<file path="src/rtl/tone_synth.sv">
// tone_synth: phase-accumulator square-wave tone generator (iEnable/iFreq in; oWave, signed oSample, oActive out)
module tone_synth #(
   parameter int CLK_HZ    = 50000000,
   parameter int AMPLITUDE = 8192,
   parameter int ACC_WIDTH = 32
) (
   input  logic        iClock,
   input  logic        iReset,
   input  logic        iEnable,
   input  logic [15:0] iFreq,
   output logic        oWave,
   output logic [15:0] oSample,
   output logic        oActive
);
   typedef enum logic [1:0] {IDLE, RUN, DRAIN} state_t;
   localparam logic [ACC_WIDTH-1:0] lim = ACC_WIDTH'(CLK_HZ);
   localparam logic [15:0] amp_p = 16'(AMPLITUDE);
   localparam logic [15:0] amp_n = 16'(-AMPLITUDE);
   state_t state, state_n;
   logic [ACC_WIDTH-1:0] acc, acc_n, sum;
   logic [15:0] freq_lat, freq_n, pending, sample_n;
   logic req, tog, wave_n, active_n;
   always_ff @(posedge iClock) begin
      if (iReset) begin
         state    <= IDLE;
         acc      <= '0;
         freq_lat <= '0;
         pending  <= '0;
         oWave    <= 1'b0;
         oSample  <= '0;
         oActive  <= 1'b0;
      end else begin
         state    <= state_n;
         acc      <= acc_n;
         freq_lat <= freq_n;
         pending  <= req ? iFreq : pending;
         oWave    <= wave_n;
         oSample  <= sample_n;
         oActive  <= active_n;
      end
   end
   always_comb begin
      req     = iEnable && (iFreq != 16'd0);
      sum     = acc + ACC_WIDTH'({freq_lat, 1'b0});
      tog     = sum >= lim;
      state_n = state;
      acc_n   = acc;
      freq_n  = freq_lat;
      wave_n  = oWave;
      if (state == IDLE) begin
         state_n = req ? RUN : IDLE;
         wave_n  = req;
         acc_n   = '0;
         freq_n  = req ? iFreq : freq_lat;
      end else if (state == RUN && !req && !oWave) begin
         state_n = IDLE;
         acc_n   = '0;
      end else begin
         acc_n   = tog ? sum - lim : sum;
         wave_n  = oWave ^ tog;
         freq_n  = tog ? pending : freq_lat;
         state_n = req ? RUN : (tog ? IDLE : DRAIN);
         acc_n   = (state_n == IDLE) ? '0 : acc_n;
      end
   end
   always_comb begin
      active_n = state_n != IDLE;
      sample_n = !active_n ? 16'd0 : (wave_n ? amp_p : amp_n);
   end
endmodule

</file>
<file path="config.mk">
export PLATFORM = asap7
export DESIGN_NAME = tone_synth
export DESIGN_NICKNAME = d
export VERILOG_FILES = /design/src/rtl/tone_synth.sv
export SDC_FILE = /design/constraint.sdc
export NUM_CORES = 1
export LEC_CHECK = 0
export ABC_AREA = 1
export BUFFER_PORTS_ARGS = -buffer_cell BUFx2_ASAP7_75t_R
export CAP_MARGIN = 15
export CORE_ASPECT_RATIO = 1.75
export CORE_MARGIN = 2
export CORE_UTILIZATION = 25
export CORNER = TC
export DETAILED_ROUTE_END_ITERATION = 7
export PLACE_DENSITY = 0.4
export SYNTH_ARGS = -nofsm -noshare
export SYNTH_HDL_FRONTEND = slang
export SYNTH_SLANG_ARGS = --single-unit
</file>
<file path="constraint.sdc">
# times in ps, capacitances in fF
create_clock -name iClock -period 480 [get_ports iClock]
set_clock_uncertainty 5 [all_clocks]
set_input_delay 120 -clock iClock [delete_from_list [all_inputs] [get_ports iClock]]
set_output_delay 120 -clock iClock [all_outputs]
set_load 5 [all_outputs]
</file>
# == Word-level counts from Yosys, hierarchy flattened ==
# Index checks and enable logic that the tools add are counted.
# classes
mux,13
n_bitwise,2
reduce_logical,13
add_sub_neg,2
n_lt_le_gt_ge,1
eq_ne,3
# op_table
cell,count
$mux W16,5
$add A32 B17 Y32,1
$ge A32 B26 Y1 const B,1
$mux W32,1
$sub A32 B26 Y32 const B,1
$reduce_bool A16 Y1,1
$mux W2,4
$logic_not A2 Y1,2
$ne A2 B2 Y1 const B,2
$reduce_bool A2 Y1,2
$reduce_or A4 Y1,1
$logic_and A1 B1 Y1,3
$mux W1,3
$reduce_and A3 Y1,1
$eq A2 B1 Y1 const B,1
$logic_not A1 Y1,2
$reduce_or A2 Y1,1
$not A1 Y1,1
$xor A1 B1 Y1,1
# totals
regBits,84
word_cells,41
input_bits,19
out_inout_bits,18

# == Logic depth before layout (Yosys ltp) ==
# depth
word_depth,10
ltp_mapped,19
depth_no_buf,19

# == Least setup slack after synthesis ==
# OpenSTA, ideal clock, no wires.
# synth_timing
path_kind,register to register
startpoint,register freq_lat[0]
endpoint,register acc[1]
required_ps,454.9
path_buffers,1
arrival_time_ps,501.5
synth_period_minus_slack_ps,526.6
slack_ps,-46.6
stages_incl_launch_ff,18
setup_time_ps,20.1
cell_sequence,DFFHQNx1 NOR2x2 FAx1 INVx1 NAND2x1 OAI21x1 AOI21x1 OAI21x1 XOR2x2 INVx2 OAI21x1 NAND2x1 OAI21x1 NAND2x2 NAND2x2 AOI21x1 BUFx3 AND3x2
# synth_between
elab_chain_len,6
word_cells_on_any_way,8
cone_classes,add/sub: 2; order compare: 1; mux: 3; reduce/logical: 2
# synth_lines
item,line,rtl
"start, declared",21,"logic [15:0] freq_lat, freq_n, pending, sample_n;"
"start signal, assigned",35,freq_lat <= freq_n;
$add A32 B17 Y32 *,44,"sum = acc + ACC_WIDTH'({freq_lat, 1'b0});"
$ge A32 B26 Y1,45,tog = sum >= lim;
$mux W2 (2 in a row),62,state_n = req ? RUN : (tog ? IDLE : DRAIN);
$logic_not A2 Y1,63,acc_n = (state_n == IDLE) ? '0 : acc_n;
$reduce_or A4 Y1 (no line),-,
"end signal, assigned",34,acc <= acc_n;
"end, declared",20,"logic [ACC_WIDTH-1:0] acc, acc_n, sum;"
# Every way passes the cells marked *; elsewhere a longest branch is shown, timed or not.
# A chain may end at the register's enable or synchronous reset.

# == Worst setup path after layout ==
# layout_timing
startpoint,register freq_lat[0]
endpoint,register acc[12]
# Same word-level chain as after synthesis.

==> reports/metrics.csv <==
stage,metric,value,unit
status,status,finished with violations,
status,violations,setup timing,
synthesis,async_flop_share,0,%
synthesis,netlist_area,86.62,sq um
timing,worst_slack,-6.403,ps
min_path,hold_depth,2,
floorplanning,die_y,28.62,microns
placement,placed_cells,1061,
worst_setup_path,start_kind,flip-flop,
timing,finalCriticalPeriod,486.4,ps
min_path,min-delay-start,pending[15],
timing,post-route-period-util,101.3,%
final_layout,layout-drive-gt1-share,35.46,%
timing,finalHoldViolations,0,
floorplanning,io_pins,37,
drt,wl_per_cell,1.974,microns
synthesis,synth.distinct_cells,34,
timing,worst_slew_pin_slew,120.4,ps
worst_setup_path,cpPeakStageDelay,62,ps
drt,vias_per_cell,5.686,
floorplanning,die_w,18.07,microns
timing,fmax,2056,MHz
min_path,min_path_type,reg2reg,
synthesis,syn_inst,743,
floorplanning,fp-row-count,90,
drt,vias,6186,
flow_run,maxCapViolCount,0,
drt,drt_wl_total,2148,microns
drt,drt_pre_antenna_iters,4,
synthesis,ys_warn_count,1,
timing,finalMaxSlewViolations,0,
worst_setup_path,r2r_start,freq_lat[0],
power,pwr-share-comb,25.5,%
floorplanning,start_util,25.49,%
floorplanning,core,339.9,sq um
worst_setup_path,critPathCaptureType,flip-flop,
floorplanning,dieArea,517.2,sq um
worst_setup_path,worst-path-buf-inv,4,
worst_setup_path,reg2reg_depth,18,
timing,slew_headroom,62.38,%
power,ir_drop,1.746,mV
synthesis,synth_ff_type,DFFHQNx1,
drt,drt_iter0_markers,52,
power,power_frac_clock,33.7,%
final_layout,antenna_cells,0,
worst_setup_path,cp.arrival,526,ps
power,power.density,4252,nW/um^2
worst_setup_path,crit_required,519,ps
power,p_switching,0.1530,mW
power,p_leak,107.5,nW
clock_tree,clock_latency,58,ps
drt,highest_layer,M5,
power,switching_share,33.28,%
global_route,grt_pass1_wl,3283,microns
clock_tree,cts_buffers,9,
placement,placed_area,104.0,sq um
timing,rsz0062_at_grt,yes,
final_layout,nets,923,
clock_tree,cts_buffer_depth,2,
worst_setup_path,timing.rr.end,acc[12],
drt,drc,0,
clock_tree,cts_root_buffer,BUFx8,
worst_setup_path,crit_type,reg2reg,
worst_setup_path,timing.critical_path.mode_cell,OAI21x1,
worst_setup_path,path_cells,NOR2x2 > FAx1 > INVx1 > NAND2x1 > OAI21x1 > AOI21x1 > OAI21x1 > XOR2x2 > INVx2 > OAI21x1 > NAND2x1 > OAI21x1 > NAND2x2 > NAND2x2 > BUFx3 > AOI21x1 > BUFx3 > AND3x1,
placement,io_buffer_count,23,
global_route,first_global_vias,6150,
worst_setup_path,cp_slowest_cell,DFFHQNx1,
power,p_int,0.3067,mW
drt,m4_length,70,microns
synthesis,synth_seq_cells,69,
power,p_seq_share,40.8,%
final_layout,final_cells,1088,
placement,hpwl,1844,microns
global_route,track_usage,5.245,%
min_path,min_to,pending[15],
clock_tree,cts_tree,done,
synthesis,avgSynthCellArea,0.1166,sq um
worst_setup_path,reg2reg_slack,-6,ps
drt,antenna_left,0,
global_route,grt_start_max_net_pins,34,
drt,wl_m3,1334,microns
clock_tree,h-tree-depth,3,
placement,place.gp.congestion,0.5865,
drt,wl_m2,694,microns
synthesis,seq_area_frac_synth,23.23,%
clock_tree,clkTransAtPathRegs,18,ps
timing,finalSetupViolCount,31,
worst_setup_path,worstPathMaxFanout,9,
worst_setup_path,cp_top_family,compound AO/OA/AOI/OAI gates,
clock_tree,cts-hold-fix-buffers,0,
clock_tree,cts.sinks,69,
final_layout,final_area,108.1,sq um
global_route,gr-total-overflow,0,
final_layout,areaGrowthSynthToFinish,24.84,%
## stage by stage
step | utilization, % | hold slack [ps] | TNS, ps | total power [mW] | worst slack, ps
after floorplan | - | 61.24 | -1102 | 0.2814 | -40.90
after global placement | 30.60 | 62.66 | -596.3 | 0.3085 | -16.58
after detailed placement | 30.60 | 62.27 | -636.0 | 0.3085 | -19.06
after CTS | 31.60 | 62.85 | -374.9 | 0.4645 | -10.64
after global routing | 31.82 | 64.95 | -1144 | 0.4770 | -27.22
final | 31.82 | 62.47 | -75.20 | 0.4598 | -6.403
## flip-flops by register name, indices dropped and copies added (netlist names)
name,cells
freq_lat,16
acc,31
pending,16
state,2
oSample,2
oWave,1
oActive,1
## power by group through the flow
stage / clock network (mW) / logic, mW / registers (mW)
global route: 0.166 / 0.123 / 0.188
CTS: 0.159 / 0.118 / 0.188
global placement: 0 / 0.115 / 0.194
finish: 0.155 / 0.117 / 0.188
floorplan: 0 / 0.0871 / 0.194
detailed placement: 0 / 0.115 / 0.194
## cell type report
class	instances	area (sq um)
clock buffer	9	1.575
clock inverter	7	0.9185
fill	1719	231.7
inverter	102	4.709
multi-input combinational	536	59.28
sequential	69	20.14
tap	180	5.249
tie	13	0.5686
timing repair buffer	172	15.70
## cell usage after synthesis (2+ instances only)
library cell	instances	share of area (%)
INVx1	91	4.6
NOR2x2	13	2.2
BUFx3	2	0.20
AOI21x1	88	12
AND2x2	18	1.8
INVx2	10	0.67
XNOR2x2	15	2.8
NOR3x1	3	0.56
XOR2x2	36	6.7
OA21x2	16	1.9
OA211x2	4	0.54
OR2x2	2	0.20
AO21x1	54	5.5
OR4x1	2	0.24
DFFHQNx1	69	23
AND4x1	3	0.35
NAND2x1	90	9.1
NAND2x2	13	2.2
BUFx2	32	2.7
NOR2x1	86	8.7
NAND3x1	28	5.2
OAI21x1	37	5.0
AND5x1	2	0.27
AND3x1	19	1.9
## routing by layer
layer	global-route usage [%]	vias to the layer above
M7	0	-
M6	0	0
M5	1.603	0
M4	1.330	27
M3	13.40	118
M2	8.479	3369
M1	-	2672
## layout by cell type (no fill, tap or decap), types with 3 or more instances in the layout
master | Yosys | layout
AND2x2 | 18 | 18
AND3x1 | 19 | 19
AND4x1 | 3 | 3
AO21x1 | 54 | 54
AOI21x1 | 88 | 88
BUFx2 | 32 | 23
BUFx3 | 2 | 133
BUFx6f | 0 | 13
BUFx8 | 0 | 9
DFFHQNx1 | 69 | 68
INVx1 | 91 | 91
INVx2 | 10 | 8
INVx3 | 0 | 3
INVx5 | 0 | 4
NAND2x1 | 90 | 90
NAND2x2 | 13 | 13
NAND3x1 | 28 | 27
NOR2x1 | 86 | 84
NOR2x2 | 13 | 15
NOR3x1 | 3 | 3
OA211x2 | 4 | 4
OA21x2 | 16 | 16
OAI21x1 | 37 | 37
TIELOx1 | 1 | 13
XNOR2x2 | 15 | 15
XOR2x2 | 36 | 36
## worst max-delay path by stage
stage	from	endpoint	slack, ps	depth (start not counted)
floorplan	freq_lat[0]	acc[1]	-41	18
global placement	freq_lat[4]	acc[23]	-17	19
detailed placement	acc[1]	acc[18]	-19	19
CTS	freq_lat[0]	acc[31]	-11	20
global route	acc[1]	acc[18]	-27	20
finish	freq_lat[0]	acc[12]	-6	18
## cells by family (layout without fill, tap and decap cells)
family                     Yosys count  count (layout)  share of synthesized area (%)
AOI/OAI and AO/OA                  201             201                          25.03
adders and majority gates            1               1                         0.2357
DFF                                 69              69                          23.23
and+or+nand+nor                    282             282                          33.24
xor gates and xnor gates            52              52                          9.645
buffers and inverters              137             290                          8.568
other                                1              13                        0.05050
## tightest hold or removal path, stage by stage (launching register included)
cell      delay [ps]
DFFHQNx1          49
INVx1             10
OA21x2            23
## what timing repair did
item,CTS,global route
gates cloned,2,0
setup buffers,2,7
hold endpoints to repair,0,0
setup endpoints to repair,47,51
gates resized for setup,15,4
pin swaps,11,4
Power figures use the tool's default switching activity.
